[src/rtl/wb_pkg.sv]
// wb_pkg: shared constants and types for the write-back queue.
//   REG_ZERO   : architectural zero register, writes to it are dropped
//   WB_DW/WB_AW: default data / register-address widths
//   wb_entry_t : one queued register-file write {addr, data}
package wb_pkg;

   localparam int unsigned WB_DW = 32;
   localparam int unsigned WB_AW = 5;

   localparam logic [4:0] REG_ZERO = 5'd0;

   typedef struct packed {
      logic [WB_AW-1:0] addr;
      logic [WB_DW-1:0] data;
   } wb_entry_t;

endpackage

[src/rtl/wb_lookup.sv]
// wb_lookup: youngest-match search over the write-back queue storage.
//   i_addr/i_data : physical entry array
//   i_valid       : per-slot occupancy mask
//   i_head        : slot index of the oldest entry
//   i_qaddr       : register being looked up
//   o_hit_c       : some queued entry targets i_qaddr (never for $0)
//   o_data_c      : data of the youngest such entry, 0 when no hit
module wb_lookup
   import wb_pkg::*;
#(
   parameter int unsigned DEPTH = 4,
   parameter int unsigned DW    = WB_DW,
   parameter int unsigned AW    = WB_AW
) (
   input  logic [AW-1:0]            i_addr [DEPTH],
   input  logic [DW-1:0]            i_data [DEPTH],
   input  logic [DEPTH-1:0]         i_valid,
   input  logic [$clog2(DEPTH)-1:0] i_head,
   input  logic [AW-1:0]            i_qaddr,
   output logic                     o_hit_c,
   output logic [DW-1:0]            o_data_c
);

   localparam int unsigned PW = $clog2(DEPTH);
   localparam logic [AW-1:0] ADDR_ZERO = AW'(REG_ZERO);

   // Walk oldest to youngest so the last match seen is the youngest.
   always_comb begin
      o_hit_c  = 1'b0;
      o_data_c = '0;
      for (int k = 0; k < int'(DEPTH); k++) begin
         if (i_valid[i_head + PW'(k)] &&
             (i_addr[i_head + PW'(k)] == i_qaddr) &&
             (i_qaddr != ADDR_ZERO)) begin
            o_hit_c  = 1'b1;
            o_data_c = i_data[i_head + PW'(k)];
         end
      end
   end

endmodule

[src/rtl/wb_write_queue.sv]
// wb_write_queue: merges ALU (port 0) and load (port 1) results into the
// single register-file write port through an in-order FIFO.
//   clk, rst            : clock, asynchronous active-high reset
//   in0_*/in1_*         : valid/addr/data producers with ready backpressure
//   rf_we/waddr/wdata   : register-file write port, head of the queue
//   qa_*/qb_*           : pending-write lookups (active with WB_BYPASS_EN)
//   empty               : nothing queued
// Build option: define WB_BYPASS_EN to synthesise the pending-write lookup;
// otherwise the lookup outputs are tied to zero.
module wb_write_queue
   import wb_pkg::*;
#(
   parameter int unsigned DEPTH = 4,
   parameter int unsigned DW    = WB_DW,
   parameter int unsigned AW    = WB_AW
) (
   input  logic          clk,
   input  logic          rst,
   input  logic          in0_valid,
   input  logic [AW-1:0] in0_addr,
   input  logic [DW-1:0] in0_data,
   output logic          in0_ready,
   input  logic          in1_valid,
   input  logic [AW-1:0] in1_addr,
   input  logic [DW-1:0] in1_data,
   output logic          in1_ready,
   output logic          rf_we,
   output logic [AW-1:0] rf_waddr,
   output logic [DW-1:0] rf_wdata,
   input  logic [AW-1:0] qa_addr,
   input  logic [AW-1:0] qb_addr,
   output logic          qa_hit,
   output logic          qb_hit,
   output logic [DW-1:0] qa_data,
   output logic [DW-1:0] qb_data,
   output logic          empty
);

   localparam int unsigned PW = $clog2(DEPTH);
   localparam int unsigned CW = PW + 1;
   localparam logic [CW-1:0] LVL_ONE_FREE = CW'(DEPTH - 1);
   localparam logic [CW-1:0] LVL_TWO_FREE = CW'(DEPTH - 2);
   localparam logic [AW-1:0] ADDR_ZERO    = AW'(REG_ZERO);

   logic [AW-1:0] r_addr [DEPTH];
   logic [DW-1:0] r_data [DEPTH];
   logic [PW-1:0] r_wr_ptr;
   logic [PW-1:0] r_rd_ptr;
   logic [CW-1:0] r_count;

   logic          w_in0_ready;
   logic          w_in1_ready;
   logic          w_push0;
   logic          w_push1;
   logic          w_pop;
   logic [PW-1:0] w_slot1;

   // Readiness looks only at the registered count; this cycle's pop is ignored.
   assign w_in0_ready = (r_count <= LVL_ONE_FREE);
   assign w_in1_ready = (in0_valid && w_in0_ready) ? (r_count <= LVL_TWO_FREE)
                                                   : (r_count <= LVL_ONE_FREE);

   // $0 writes complete the handshake but never occupy a slot.
   assign w_push0 = in0_valid && w_in0_ready && (in0_addr != ADDR_ZERO);
   assign w_push1 = in1_valid && w_in1_ready && (in1_addr != ADDR_ZERO);
   assign w_pop   = (r_count != '0);

   // Port 1 lands behind port 0 when both store in the same cycle.
   assign w_slot1 = w_push0 ? (r_wr_ptr + PW'(1)) : r_wr_ptr;

   // Pointer and occupancy state.
   always_ff @(posedge clk or posedge rst) begin
      if (rst) begin
         r_wr_ptr <= '0;
         r_rd_ptr <= '0;
         r_count  <= '0;
      end else begin
         r_wr_ptr <= r_wr_ptr + PW'(w_push0) + PW'(w_push1);
         r_rd_ptr <= r_rd_ptr + PW'(w_pop);
         r_count  <= r_count + CW'(w_push0) + CW'(w_push1) - CW'(w_pop);
      end
   end

   // Entry storage, deliberately left uninitialised by reset.
   always_ff @(posedge clk) begin
      if (w_push0) begin
         r_addr[r_wr_ptr] <= in0_addr;
         r_data[r_wr_ptr] <= in0_data;
      end
      if (w_push1) begin
         r_addr[w_slot1] <= in1_addr;
         r_data[w_slot1] <= in1_data;
      end
   end

   assign in0_ready = w_in0_ready;
   assign in1_ready = w_in1_ready;
   assign rf_we     = w_pop;
   assign rf_waddr  = r_addr[r_rd_ptr];
   assign rf_wdata  = r_data[r_rd_ptr];
   assign empty     = !w_pop;

`ifdef WB_BYPASS_EN
   logic [DEPTH-1:0] w_valid;

   // A slot is live when its distance from the head is below the count.
   always_comb begin
      w_valid = '0;
      for (int i = 0; i < int'(DEPTH); i++) begin
         w_valid[i] = ({1'b0, PW'(PW'(i) - r_rd_ptr)} < r_count);
      end
   end

   wb_lookup #(.DEPTH(DEPTH), .DW(DW), .AW(AW)) u_lookup_a (
      .i_addr   (r_addr),
      .i_data   (r_data),
      .i_valid  (w_valid),
      .i_head   (r_rd_ptr),
      .i_qaddr  (qa_addr),
      .o_hit_c  (qa_hit),
      .o_data_c (qa_data)
   );

   wb_lookup #(.DEPTH(DEPTH), .DW(DW), .AW(AW)) u_lookup_b (
      .i_addr   (r_addr),
      .i_data   (r_data),
      .i_valid  (w_valid),
      .i_head   (r_rd_ptr),
      .i_qaddr  (qb_addr),
      .o_hit_c  (qb_hit),
      .o_data_c (qb_data)
   );
`else
   logic w_unused;

   assign w_unused = ^{qa_addr, qb_addr};
   assign qa_hit   = 1'b0;
   assign qb_hit   = 1'b0;
   assign qa_data  = '0;
   assign qb_data  = '0;
`endif

endmodule

[config.mk]
export PLATFORM = asap7
export DESIGN_NAME = wb_write_queue
export DESIGN_NICKNAME = d
export VERILOG_FILES = /design/src/rtl/wb_pkg.sv /design/src/rtl/wb_lookup.sv /design/src/rtl/wb_write_queue.sv
export SDC_FILE = /design/constraint.sdc
export NUM_CORES = 1
export LEC_CHECK = 0
export CAP_MARGIN = 20
export CORE_MARGIN = 1.2
export CORE_UTILIZATION = 65
export CORNER = BC
export CTS_BUF_LIST = BUFx4_ASAP7_75t_R
export DETAILED_ROUTE_END_ITERATION = 8
export DONT_BUFFER_PORTS = 1
export PLACE_DENSITY = 0.83
export SLEW_MARGIN = 20
export SYNTH_ARGS = -nofsm -noshare
export SYNTH_HDL_FRONTEND = slang
export SYNTH_HIERARCHICAL = 1
export SYNTH_MINIMUM_KEEP_SIZE = 0
export SYNTH_SLANG_ARGS = --single-unit
[constraint.sdc]
# times in ps, capacitances in fF
create_clock -name clk -period 300 [get_ports clk]
set_input_delay 15 -clock clk [delete_from_list [all_inputs] [get_ports clk]]
set_output_delay 15 -clock clk [all_outputs]
set_load 5 [all_outputs]
# Yosys cells after proc, flatten, opt, wreduce, memory -nomap -nowiden
# Memory sizes are Yosys's and may differ from the RTL's.
# Index checks and enable logic that the tools add are counted.
[totals]
regBits = 7
mem_bits_rw = 148
in_bits = 88
out_inout_bits = 107
elab_cells = 28
mem_count = 2
[memory_table]
columns = ["name", "words", "word_bits", "rd", "rd_ports_with_merged_regs", "write_ports", "line", "rtl"]
rows = [
  ["r_data", 4, 32, 1, 0, 2, "wb_write_queue.sv:46", "logic [DW-1:0] r_data [DEPTH];"],
  ["r_addr", 4, 5, 1, 0, 2, "wb_write_queue.sv:45", "logic [AW-1:0] r_addr [DEPTH];"],
]
[classes]
n_addsub = 7
order_cmp = 2
muxes = 6
n_reduce_logical = 8
[ops]
columns = ["op", "n"]
rows = [
  ["nonzero test 5 bit", 2],
  ["adder 2 x 1 -> 2 bit", 3],
  ["adder 3 x 1 -> 3 bit", 2],
  ["less-or-equal comparator 3 x 2 -> 1 bit, second input constant", 2],
  ["two-way mux 1 bit", 5],
  ["logical AND 1 bit", 4],
  ["nonzero test 3 bit", 1],
  ["subtractor 3 x 1 -> 3 bit", 1],
  ["adder 2 x 1 -> 2 bit, second input constant", 1],
  ["two-way mux 2 bit", 1],
  ["logical NOT 1 bit", 1],
]

# Depth between registers and ports, before layout
# Gate-level depths: netlist (run 1).
[logic_depth]
word_depth = 7
mapped_depth = 11
mapped_depth_nobuf = 9

# Worst setup path after synthesis (run 1)
# Ideal clock, no wire load.
[synth_path]
kind = "register to register"
startpoint = "reg r_count[2]"
endpoint = "mem r_data[1][25] (netlist name)"
setup_ps = 15.1
t_arrival_ps = 255.1
required_time_ps = 284.9
slack_ps = 29.8
path_stages_with_launch = 11
path_buffers = 3
period_less_slack_ps = 270.2
path_cell_list = "DFFASRHQNx1 > AND2x2 > BUFx3 > AND2x2 > INVx1 > FAx1 > NAND2x1 > BUFx2 > BUFx2 > NAND2x1 > OA21x2"
[synth_rtl]
columns = ["element", "line", "rtl"]
rows = [
  ["from (decl)", "wb_write_queue.sv:49", "logic [CW-1:0] r_count;"],
  ["from (signal assigned)", "wb_write_queue.sv:80", "r_count <= r_count + CW'(w_push0) + CW'(w_push1) - CW'(w_pop);"],
  ["to (decl)", "wb_write_queue.sv:46", ""],
]

# Worst setup path in the final report (run 1)
[layout_path]
startpoint = "reg r_rd_ptr[1]"
endpoint = "out rf_waddr[1]"
[layout_between]
elab_chain_len = 1
[layout_rtl]
columns = ["element", "line", "rtl"]
rows = [
  ["from (decl)", "wb_write_queue.sv:48", "logic [PW-1:0] r_rd_ptr;"],
  ["from (signal assigned)", "wb_write_queue.sv:79", "r_rd_ptr <= r_rd_ptr + PW'(w_pop);"],
  ["memory read (4 x 5 bit)", "--", ""],
  ["to (decl)", "wb_write_queue.sv:28", "output logic [AW-1:0] rf_waddr,"],
]
# No other way between the ends.

==> metrics.yaml, run 1 <==
global_route:
  first_global_vias: 9954
  wire_length_of_the_first_global_routing_pass_um: 5030
  pin_count_of_the_biggest_net_entering_global_routing: 121
  gr-usage-all-layers_pct: 13.9
  globalRouteOverflowTotal: 0
worst_setup_path:
  end_kind: "output pin"
  timing.critical_path.required_ps: 285
  crit_slowest_cell: "INVx1"
  worstPathMaxFanout: 37
  slowest_delay_ps: 74
  timing.setup.critical_path_class: "reg -> out"
  cp_cell_sequence: "INVx1 -> OA211x2 -> AO21x1"
  start_kind: "flip-flop"
  cp_data_arrival_time_ps: 278
detailed_routing:
  drt.antenna.violating_nets: 0
  routed_wirelength_um: 3470
  dr.first_iter.drc_count: 256
  wire_per_inst_um: 2.28
  drc: 0
  drtPass1Iterations: 4
  vias_per_cell: 7.53
  dr_total_vias: 11479
timing:
  clock_skew_ps: 4.10
  final_period_minus_worst_setup_slack_ps: 293
  finalMaxSlewViolations: 0
  final.period_utilization_pct: 97.6
  slew_headroom_pct: 39.6
  timing_worst_slew_pin_value_ps: 193
  rsz0062_at_grt: "false"
  maxClockFrequency_ghz: 3.42
  finalHoldViolations: 0
  final.setup.worst_slack_ps: 7.26
  setup_viol_count_final: 0
  fin_setup_tns_ps: 0
floorplan:
  fp.dieArea_um2: 278
  die-width_um: 16.7
  start_util_pct: 66.3
  design.portCount: 195
  chipHeight_um: 16.7
  site_row_count: 52
  core_um2: 199
power:
  power.density_cell_area_mw_per_mm2: 40500
  finalPower_uw: 6320
  total_leakage_power_uw: 0.0900
  worst_ir_drop_vdd_uv: 13700
layout:
  area.growth.synth_to_final_pct: 18.2
  fraction_of_final_layout_cells_with_drive_strength_greater_than_1_pct: 44.7
  antenna_cells_inserted: 0
  finish.instance_area_um2: 156
  stdcell_count: 1525
  nets: 1499
placed_design:
  cell_count_after_placement: 1154
  routabilityCongestion: 0.552
  post_dp_cell_area_um2: 128
  dp.final_hpwl_um: 1850
  placement.io_buffers: 0
  post-place-ws_ps: 33.0
hold_path:
  hold_path_class: "in -> reg"
clocking:
  cts_max_path_buffers: 2
  insertion_delay_ps: 57
  numCtsBuffers: 17
  cts.repair.resized: 0
  postCtsSetupBuffers: 0
  root_buffer: "BUFx4"
  clkSlewWorstSetupHoldPaths_ps: 19
  tritoncts: "built"
  holdBufCountCts: 239
  tritoncts_num_sinks: 155
  cts_htree_levels: 4
logic_synthesis:
  post_synth_cell_types: 31
  synth_top_area_share_pct: 32.6
  post_synthesis_register_bit_count: 155
  post_synth_most_frequent_cells: "AO21x1, DFFHQNx1, OA21x2"
  synth-async-reset-ratio_pct: 4.52
  syn-cell-area_um2: 132
  cell_with_the_most_instances_after_synthesis: "AO21x1"
  seq_total_area_yosys_pct: 34.7
  yosysWarnings: 32
  avgSynthCellArea_um2: 0.118
  synthesis.instances: 1116
  yosys-top-cells-area: "DFFHQNx1, OA21x2, AO21x1"
  yosysTopAreaCell: "DFFHQNx1"
  dominantRegCellSynth: "DFFHQNx1"
run_status:
  run_status: "complete, no violations"
job:
  cap_violations: 0
critical path, delay by kind of cell (launching register included):
kind	cells	cell delay, ps
buffers and inverters	1	74
AOI/OAI and AO/OA	2	96
DFF	1	44
worst paths after layout:
path,startpoint,endpoint,slack [ps],depth (start not counted)
min in group asynchronous,rst,r_count[1]$_DFF_PP0_,6,6
hold reg to reg,r_data[1][2]$_DFFE_PP_,r_data[1][2]$_DFFE_PP_,46,2
setup reg to reg,r_count[1]$_DFF_PP0_,r_data[1][19]$_DFFE_PP_,14,10
setup / recovery,r_rd_ptr[1]$_DFF_PP0_,rf_waddr[1],7,3
hold / removal,in0_data[4],r_data[1][4]$_DFFE_PP_,2,4
max in group asynchronous,rst,r_rd_ptr[1]$_DFF_PP0_,277,6
sequential cells by signal, indices dropped and copies added, names as in the netlist:
register	cells
r_wr_ptr	2
r_rd_ptr	2
r_addr	20
r_count	3
r_data	128
placed cells by master, fill, tap and decap left out, types with 26 or more instances in the layout:
master,count
INVx1,89
AND2x2,39
AO21x1,151
TIELOx1,66
BUFx3,26
OA211x2,38
NAND2x1,78
OR3x1,37
DFFHQNx1,148
OA21x2,148
NOR2x1,113
BUFx2,337
AND5x1,34
AO221x1,36
power by group:
part / switching [uW] / leakage [uW] / internal [uW] / total, uW
clock: 319 / 0.00227 / 172 / 491
combinational: 1920 / 0.0652 / 2050 / 3970
sequential: 300 / 0.0226 / 1570 / 1870
routing by layer:
| metal | part of all wire, % | track usage (%) | routed length [um] |
|---|---|---|---|
| M6 | 0 | 0 | 0 |
| M4 | 17 | 4.46 | 582 |
| M2 | 30 | 31.2 | 1050 |
| M5 | 3.7 | 3.48 | 130 |
| M3 | 49 | 28.5 | 1710 |
| M7 | 0 | 0 | 0 |
final cells by class:
class / count / area [um^2]
Tie cell: 73 / 3.19
Clock buffer: 18 / 1.84
Tap cell: 104 / 3.03
Clock inverter: 14 / 1.21
Inverter: 89 / 3.89
Multi-Input combinational cell: 704 / 69.4
Sequential cell: 155 / 45.8
Fill cell: 911 / 43.1
Timing Repair Buffer: 368 / 27.9
per-stage QoR:
| stage | utilization, % | hold WS [ps] |
|---|---|---|
| floorplan | - | 12.4 |
| global placement | 64.4 | 11.5 |
| detailed placement | 64.4 | 12.2 |
| CTS | 74.6 | -26.1 |
| global route | 78.4 | -0.247 |
| finish | 78.4 | 2.37 |
cell families after synthesis:
family          Yosys count  share of synthesized area [%]
flops                   155                           34.7
xor+xnor                  4                          0.485
fa+ha+maj                 4                          0.562
compound gates          380                           29.4
other cells               2                         0.0662
simple gates            316                           22.0
buf+inv                 255                           12.8
(Power assumes the default switching activity.)
==> run 2: changes to the inputs <==
ABC_AREA = 1   (was default)
CORE_UTILIZATION = 66   (was 65)
PLACE_DENSITY = 0.85   (was 0.83)
==> run 2 against run 1 <==
- the flow now finishes with violations (setup timing)
- clock power grew 1%
- critical endpoint is now r_data[0][18]$_DFFE_PP_
- global-route usage is 0.48 points higher
- design area increased by 32%
- count of clock-buffer cells in the layout fell by 1
- routed wire length is 30% higher
- combinational power rose by 21%
- fmax decreased by 6.5%
- critical path type is now reg -> reg
- die area grew 26%
- critical path depth is 7 higher
- register-to-register slack lost 27 ps
- power up 13%
==> metrics.yaml, run 2 <==
run_status:
  run_status: "finished with violations"  # was complete, no violations
  violations: "setup timing"
timing:
  setup_viol_count_final: 10  # was 0
  slew_headroom_pct: 41.3  # was 39.6%
  final.setup.worst_slack_ps: -13.2  # was 7.26 ps
  rsz0062_at_grt: "true"  # was false
  finalMaxSlewViolations: 0  # unchanged
  final_period_minus_worst_setup_slack_ps: 313  # was 293 ps
  worst_hold_slack_ps: 2.26  # was 2.37 ps
  finalHoldViolations: 0  # unchanged
  final.period_utilization_pct: 104  # was 97.6%
  clock_skew_ps: 4.88  # was 4.10 ps
  timing_worst_slew_pin_value_ps: 188  # was 193 ps
  maxClockFrequency_ghz: 3.19  # was 3.42 GHz
logic_synthesis:
  yosys-top-cells-area: "DFFHQNx1, OAI21x1, NAND3x1"  # was DFFHQNx1, OA21x2, AO21x1
  synthesis.instances: 1493  # was 1116
  synth_top_area_share_pct: 24.6  # was 32.6%
  post_synth_most_frequent_cells: "NAND2x1, OAI21x1, AO21x1"  # was AO21x1, DFFHQNx1, OA21x2
  yosysWarnings: 32  # unchanged
  syn-cell-area_um2: 176  # was 132 um^2
  post_synthesis_register_bit_count: 155  # unchanged
  post_synth_cell_types: 24  # was 31
  cell_with_the_most_instances_after_synthesis: "NAND2x1"  # was AO21x1
  dominantRegCellSynth: "DFFHQNx1"  # unchanged
  avgSynthCellArea_um2: 0.118  # about the same
  yosysTopAreaCell: "DFFHQNx1"  # unchanged
  synth-async-reset-ratio_pct: 4.52  # unchanged
  seq_total_area_yosys_pct: 26.1  # was 34.7%
worst_setup_path:
  end_kind: "flip-flop"  # was output pin
  crit_slowest_cell: "DFFASRHQNx1"  # was INVx1
  worstPathMaxFanout: 40  # was 37
  timing.critical_path.required_ps: 349  # was 285 ps
  timing.setup.critical_path_class: "reg -> reg"  # was reg -> out
  crit_end: "r_data[0][18]$_DFFE_PP_"  # was rf_waddr[1]
  crit_path_start: "r_count[2]$_DFF_PP0_"  # was r_rd_ptr[1]$_DFF_PP0_
  slowest_delay_ps: 50  # was 74 ps
  most_used_cell_along_the_critical_path: "NAND2x1"
  critical_path_cell_count: 10  # was 3
  cp_cell_sequence: "AND2x2 -> INVx1 -> AOI21x1 -> NAND2x1 -> AOI21x1 -> BUFx6f -> NAND3x1 -> NAND2x1 -> BUFx2 -> NAND2x1"  # was INVx1 -> OA211x2 -> AO21x1
  critical-path-top-delay-family: "simple AND/OR/NAND/NOR gates"  # was compound AO/OA/AOI/OAI gates
  worst_r2r_path_depth: 10  # unchanged
  regToRegSetupSlack_ps: -13  # was 14 ps
  reg2reg_from: "r_count[2]$_DFF_PP0_"  # was r_count[1]$_DFF_PP0_
  critical_path.n_buffers_inverters: 3  # was 1
  cp_data_arrival_time_ps: 362  # was 278 ps
  crit-reg2reg-capture: "r_data[0][18]$_DFFE_PP_"  # was r_data[1][19]$_DFFE_PP_
  start_kind: "flip-flop"  # unchanged
power:
  internal-power_uw: 3470  # was 3790 uW
  finalPower_uw: 7120  # was 6320 uW
  worst_ir_drop_vdd_uv: 18000  # was 13700 uV
  total_leakage_power_uw: 0.120  # was 0.0900 uW
  netSwitchingFraction_pct: 51.3  # was 40.1%
  power.density_cell_area_mw_per_mm2: 34600  # was 40500 mW/mm^2
  netSwitchingPower_uw: 3650  # was 2530 uW
  comb_power_share_pct: 67.2  # was 62.7%
  share_clk_of_total_power_pct: 7.0  # was 7.8%
  p_seq_share_pct: 25.8  # was 29.5%
layout:
  area_of_all_sequential_standard_cells_um2: 45.8  # unchanged
  area.growth.synth_to_final_pct: 17.1  # was 18.2%
  final_core_util_pct: 79.4  # was 78.4%
  biggestRegsByFlops: "r_data: 128 flops, r_addr: 20 flops, r_count: 3 flops"  # unchanged
  nets: 1948  # was 1499
  final_cell_mix: "BUFx2, NAND2x1, OAI21x1"  # was BUFx2, AO21x1, OA21x2, DFFHQNx1, NOR2x1
  fraction_of_final_layout_cells_with_drive_strength_greater_than_1_pct: 27.9  # was 44.7%
  stdcell_count: 1987  # was 1525
  multiInputGateArea_um2: 106  # was 69.4 um^2
  largest_register_ffs: 128  # unchanged
  antenna_cells_inserted: 0  # unchanged
  final_common_cell: "BUFx2"  # unchanged
  registers.top_by_ff_count: "r_data"  # unchanged
  nFillCells: 1060  # was 911
global_route:
  wire_length_of_the_first_global_routing_pass_um: 6540  # was 5030 um
  globalRouteOverflowTotal: 0  # unchanged
  pin_count_of_the_biggest_net_entering_global_routing: 77  # was 121
  first_global_vias: 13244  # was 9954
  gr-usage-all-layers_pct: 14.4  # was 13.9%
clocking:
  cts.repair.resized: 0  # unchanged
  cts_max_path_buffers: 2  # unchanged
  root_buffer: "BUFx4"  # unchanged
  postCtsSetupBuffers: 0  # unchanged
  tritoncts_num_sinks: 155  # unchanged
  insertion_delay_ps: 58  # was 57 ps
  tritoncts: "built"  # unchanged
  cts_htree_levels: 4  # unchanged
  numCtsBuffers: 17  # unchanged
  clkSlewWorstSetupHoldPaths_ps: 23  # was 19 ps
detailed_routing:
  wl_m4_um: 617  # was 582 um
  route.m3.wl_um: 2390  # was 1710 um
  wire_per_inst_um: 2.28  # about the same
  drt-m2-wl_um: 1330  # was 1050 um
  dr_total_vias: 14479  # was 11479
  dr.first_iter.drc_count: 253  # was 256
  routed_wirelength_um: 4530  # was 3470 um
  drc: 0  # unchanged
  drtPass1Iterations: 4  # unchanged
  drt.antenna.violating_nets: 0  # unchanged
  vias_per_cell: 7.29  # was 7.53
placed_design:
  dp.final_hpwl_um: 2410  # was 1850 um
  routabilityCongestion: 0.550  # was 0.552
  placement.io_buffers: 0  # unchanged
  cell_count_after_placement: 1530  # was 1154
  post-place-ws_ps: 31.6  # was 33.0 ps
floorplan:
  chipHeight_um: 18.7  # was 16.7 um
  fp.dieArea_um2: 350  # was 278 um^2
  site_row_count: 59  # was 52
  die-width_um: 18.7  # was 16.7 um
  core_um2: 259  # was 199 um^2
  design.portCount: 195  # unchanged
  start_util_pct: 67.8  # was 66.3%
job:
  cap_violations: 0  # unchanged
hold_path:
  hold_path_class: "in -> reg"  # unchanged
## run 2: kinds of logic (layout without fill, tap and decap cells)
kind of cell / after synthesis / in the layout / share of synthesized area (%)
adders and majority gates: 4 / 4 / 0.423
and+or+nand+nor: 473 / 473 / 30.0
DFF: 155 / 155 / 26.1
xor gates and xnor gates: 4 / 4 / 0.365
other: 2 / 73 / 0.0498
buffers and inverters: 364 / 669 / 13.5
AOI/OAI and AO/OA: 491 / 491 / 29.5
## run 2: routing by layer
layer	part of all wire [%]	vias up	track usage [%]
M6	0	0	0
M7	0	-	0.0652
M4	14	190	3.97
M1	-	5419	-
M5	4.2	0	3.75
M2	29	7607	30.7
M3	53	1263	31.4
## run 2: what timing repair did
| action | 4_1_cts | 5_1_grt |
|---|---|---|
| endpoints found under the setup margin | 0 | 31 |
| hold buffers | 313 | 113 |
| endpoints found under the hold margin | 157 | 96 |
## run 2: worst min path at each step
stage / startpoint / end / slack, ps / cells past startpoint
2_1_floorplan: rst / r_count[0]$_DFF_PP0_ / 12 / 1
3_3_place_gp: rst / r_count[2]$_DFF_PP0_ / 12 / 1
5_1_grt: in0_data[27] / r_data[3][27]$_DFFE_PP_ / -1 / 5
4_1_cts: in1_data[2] / r_data[1][2]$_DFFE_PP_ / -27 / 3
6_report: in0_data[27] / r_data[3][27]$_DFFE_PP_ / 2 / 5
3_5_place_dp: rst / r_count[2]$_DFF_PP0_ / 12 / 1
## run 2: worst reg2reg max path, stage delays in order, from the launching register on
cell         delay (ps)
DFFASRHQNx1          50
AND2x2               24
INVx1                10
AOI21x1              21
NAND2x1              29
AOI21x1              27
BUFx6f               29
NAND3x1              80
NAND2x1              10
BUFx2                16
NAND2x1               7
## run 2: metrics by stage
stage	cell area (um^2)	TNS [ps]
2_1_floorplan	179	0
3_5_place_dp	171	0
3_3_place_gp	171	0
4_1_cts	197	0
5_1_grt	206	-162
6_report	206	-56.2
## run 2: layout make-up
| cell class | instances | share of cell area [%] |
|---|---|---|
| flip-flops and latches | 155 | 22.3 |
| clock inverters | 14 | 0.695 |
| clock buffers | 17 | 0.843 |
| tie cells | 73 | 1.55 |
| inverters | 166 | 3.57 |
| repair buffers | 472 | 17.8 |
| well taps | 118 | 1.67 |
| multi-input cells | 972 | 51.6 |
## run 2: power groups by stage
stage	Combinational, uW	Clock (uW)	Sequential (uW)
after floorplan	3980	0	1830
after global placement	4160	0	1850
after CTS	4600	490	1830
after detailed placement	4210	0	1860
final	4790	496	1840
after global routing	4960	515	1860
==> run 3: changes to the inputs <==
==> constraint.sdc (replaced) <==
# times in ps, capacitances in fF
create_clock -name clk -period 300 [get_ports clk]
set_input_delay 60 -clock clk [delete_from_list [all_inputs] [get_ports clk]]
set_output_delay 60 -clock clk [all_outputs]
set_load 5 [all_outputs]
==> run 3 against run 2 <==
- the flow still finishes with violations (setup timing)
- highest routed layer unchanged
- fmax grew 2.7%
- sequential share of layout area grew 3.0 points
- non-clock buffer count down 338
- routed wire length down 16%
- critical path depth decreased by 6
- clock power barely moved
- register-to-register slack gained 32 ps
- design area is 12% lower
- first-iteration DRC count down 34%
- count of clock-buffer cells in the layout unchanged
- sequential power is essentially flat
==> metrics.yaml, run 3 (synthesized netlist as in run 2, its figures left out) <==
power:
  worst_ir_drop_vdd_uv: 17100  # was 18000 uV
  power.density_cell_area_mw_per_mm2: 36500  # was 34600 mW/mm^2
  finalPower_uw: 6630  # was 7120 uW
  total_leakage_power_uw: 0.103  # was 0.120 uW
clocking:
  cts_max_path_buffers: 2  # unchanged
  tritoncts: "built"  # unchanged
  tritoncts_num_sinks: 155  # unchanged
  numCtsBuffers: 17  # unchanged
  insertion_delay_ps: 59  # was 58 ps
  cts_htree_levels: 4  # unchanged
  root_buffer: "BUFx4"  # unchanged
  clkSlewWorstSetupHoldPaths_ps: 24  # was 23 ps
layout:
  largest_register_ffs: 128  # unchanged
  registers.top_by_ff_count: "r_data"  # unchanged
  area_of_all_sequential_standard_cells_um2: 45.8  # unchanged
  nFillCells: 1344  # was 1060
  antenna_cells_inserted: 0  # unchanged
  nets: 1610  # was 1948
  biggestRegsByFlops: "r_data: 128 flops, r_addr: 20 flops, r_count: 3 flops"  # unchanged
  area.growth.synth_to_final_pct: 3.30  # was 17.1%
  fraction_of_final_layout_cells_with_drive_strength_greater_than_1_pct: 12.1  # was 27.9%
  final_common_cell: "NAND2x1"  # was BUFx2
  final_cell_mix: "NAND2x1, OAI21x1, AO21x1"  # was BUFx2, NAND2x1, OAI21x1
  multiInputGateArea_um2: 106  # about the same
worst_setup_path:
  slowest_delay_ps: 53  # was 50 ps
  worstPathMaxFanout: 76  # was 40
  crit_slowest_cell: "DFFASRHQNx1"  # unchanged
  timing.setup.critical_path_class: "reg -> out"  # was reg -> reg
  cp_cell_sequence: "BUFx6f -> AO21x1 -> AO21x1 -> NAND2x1"  # was AND2x2 -> INVx1 -> AOI21x1 -> NAND2x1 -> AOI21x1 -> BUFx6f -> NAND3x1 -> NAND2x1 -> BUFx2 -> NAND2x1
  most_used_cell_along_the_critical_path: "AO21x1"  # was NAND2x1
  timing.critical_path.required_ps: 240  # was 349 ps
  end_kind: "output pin"  # was flip-flop
  critical_path.n_buffers_inverters: 1  # was 3
  critical-path-top-delay-family: "flip-flops"  # was simple AND/OR/NAND/NOR gates
  start_kind: "flip-flop"  # unchanged
  cp_data_arrival_time_ps: 245  # was 362 ps
placed_design:
  dp.final_hpwl_um: 2440  # was 2410 um
  routabilityCongestion: 0.553  # was 0.550
  placement.io_buffers: 0  # unchanged
  post-place-ws_ps: 33.1  # was 31.6 ps
timing:
  final.period_utilization_pct: 102  # was 104%
  maxClockFrequency_ghz: 3.28  # was 3.19 GHz
  slew_headroom_pct: 57.6  # was 41.3%
  finalMaxSlewViolations: 0  # unchanged
  clock_skew_ps: 5.15  # was 4.88 ps
  final_period_minus_worst_setup_slack_ps: 305  # was 313 ps
  setup_viol_count_final: 9  # was 10
  rsz0062_at_grt: "false"  # was true
  timing_worst_slew_pin_value_ps: 136  # was 188 ps
  finalHoldViolations: 0  # unchanged
  final.setup.worst_slack_ps: -5.04  # was -13.2 ps
  fin_setup_tns_ps: -20.8  # was -56.2 ps
floorplan:
  start_util_pct: 67.8  # unchanged
  fp.dieArea_um2: 350  # unchanged
  core_um2: 259  # unchanged
  design.portCount: 195  # unchanged
  site_row_count: 59  # unchanged
  chipHeight_um: 18.7  # unchanged
  die-width_um: 18.7  # unchanged
detailed_routing:
  wire_per_inst_um: 2.29  # was 2.28 um
  routed_wirelength_um: 3780  # was 4530 um
  route.m3.wl_um: 1910  # was 2390 um
  drc: 0  # unchanged
  vias_per_cell: 7.52  # was 7.29
  drt-m2-wl_um: 1150  # was 1330 um
  wl_m4_um: 562  # was 617 um
  drt.antenna.violating_nets: 0  # unchanged
  dr_total_vias: 12406  # was 14479
  dr.first_iter.drc_count: 168  # was 253
  drtPass1Iterations: 6  # was 4
global_route:
  gr-usage-all-layers_pct: 12.9  # was 14.4%
  wire_length_of_the_first_global_routing_pass_um: 5830  # was 6540 um
  globalRouteOverflowTotal: 0  # unchanged
  first_global_vias: 11708  # was 13244
  pin_count_of_the_biggest_net_entering_global_routing: 77  # unchanged
run_status:
  run_status: "finished with violations"  # unchanged
  violations: "setup timing"  # unchanged
hold_path:
  hold_path_class: "in -> reg"  # unchanged
job:
  cap_violations: 0  # unchanged
-- run 3: timing repair --
| action | CTS | global route |
|---|---|---|
| gates resized for setup | 0 | 2 |
| setup buffers | 0 | 1 |
| endpoints found under the setup margin | 0 | 17 |
| hold buffers | 47 | 29 |
| endpoints found under the hold margin | 73 | 45 |
-- run 3: power by group --
part           total (uW)  switching, uW  internal [uW]
sequential           1830            257           1570
clock                 493            328            165
combinational        4310           2860           1450
total                6630           3440           3180
-- run 3: layer usage --
| layer | part of all wire (%) | vias up | GRT usage, % |
|---|---|---|---|
| M4 | 15 | 144 | 3.98 |
| M6 | 0 | 0 | 0 |
| M1 | - | 4744 | - |
| M3 | 51 | 971 | 27.8 |
| M2 | 30 | 6547 | 27.5 |
| M7 | 0 | - | 0 |
| M5 | 4.1 | 0 | 3.31 |
-- run 3: area by class of cell --
type                    count  area share (%)
flip-flops and latches    155            25.3
inverters                 166            4.05
tie cells                  73            1.76
clock buffers              17           0.957
repair buffers            134            6.69
well taps                 118            1.90
clock inverters            15           0.804
multi-input cells         972            58.6
-- run 3: path summary, 6_finish.rpt --
path	from	endpoint	slack, ps	cells past startpoint
worst max-delay path	r_rd_ptr[0]$_DFF_PP0_	rf_waddr[4]	-5	4
worst min-delay path	in1_data[4]	r_data[1][4]$_DFFE_PP_	2	2
worst max register to register	r_count[1]$_DFF_PP0_	r_addr[3][0]$_DFFE_PP_	18	9
worst min register to register	r_data[3][29]$_DFFE_PP_	r_data[3][29]$_DFFE_PP_	43	2
max in group asynchronous	rst	r_wr_ptr[1]$_DFF_PP0_	280	2
min in group asynchronous	rst	r_count[2]$_DFF_PP0_	7	2
-- run 3: per-stage QoR --
step	util, %	instance area [um^2]	instances	hold slack, ps
global placement	66.6	172	1541	42.4
CTS	69.2	179	1620	0.00566
detailed placement	66.6	172	1541	42.6
floorplan	-	179	1564	41.6
global route	70.1	181	1650	0.0923
finish	70.1	181	1650	2.40
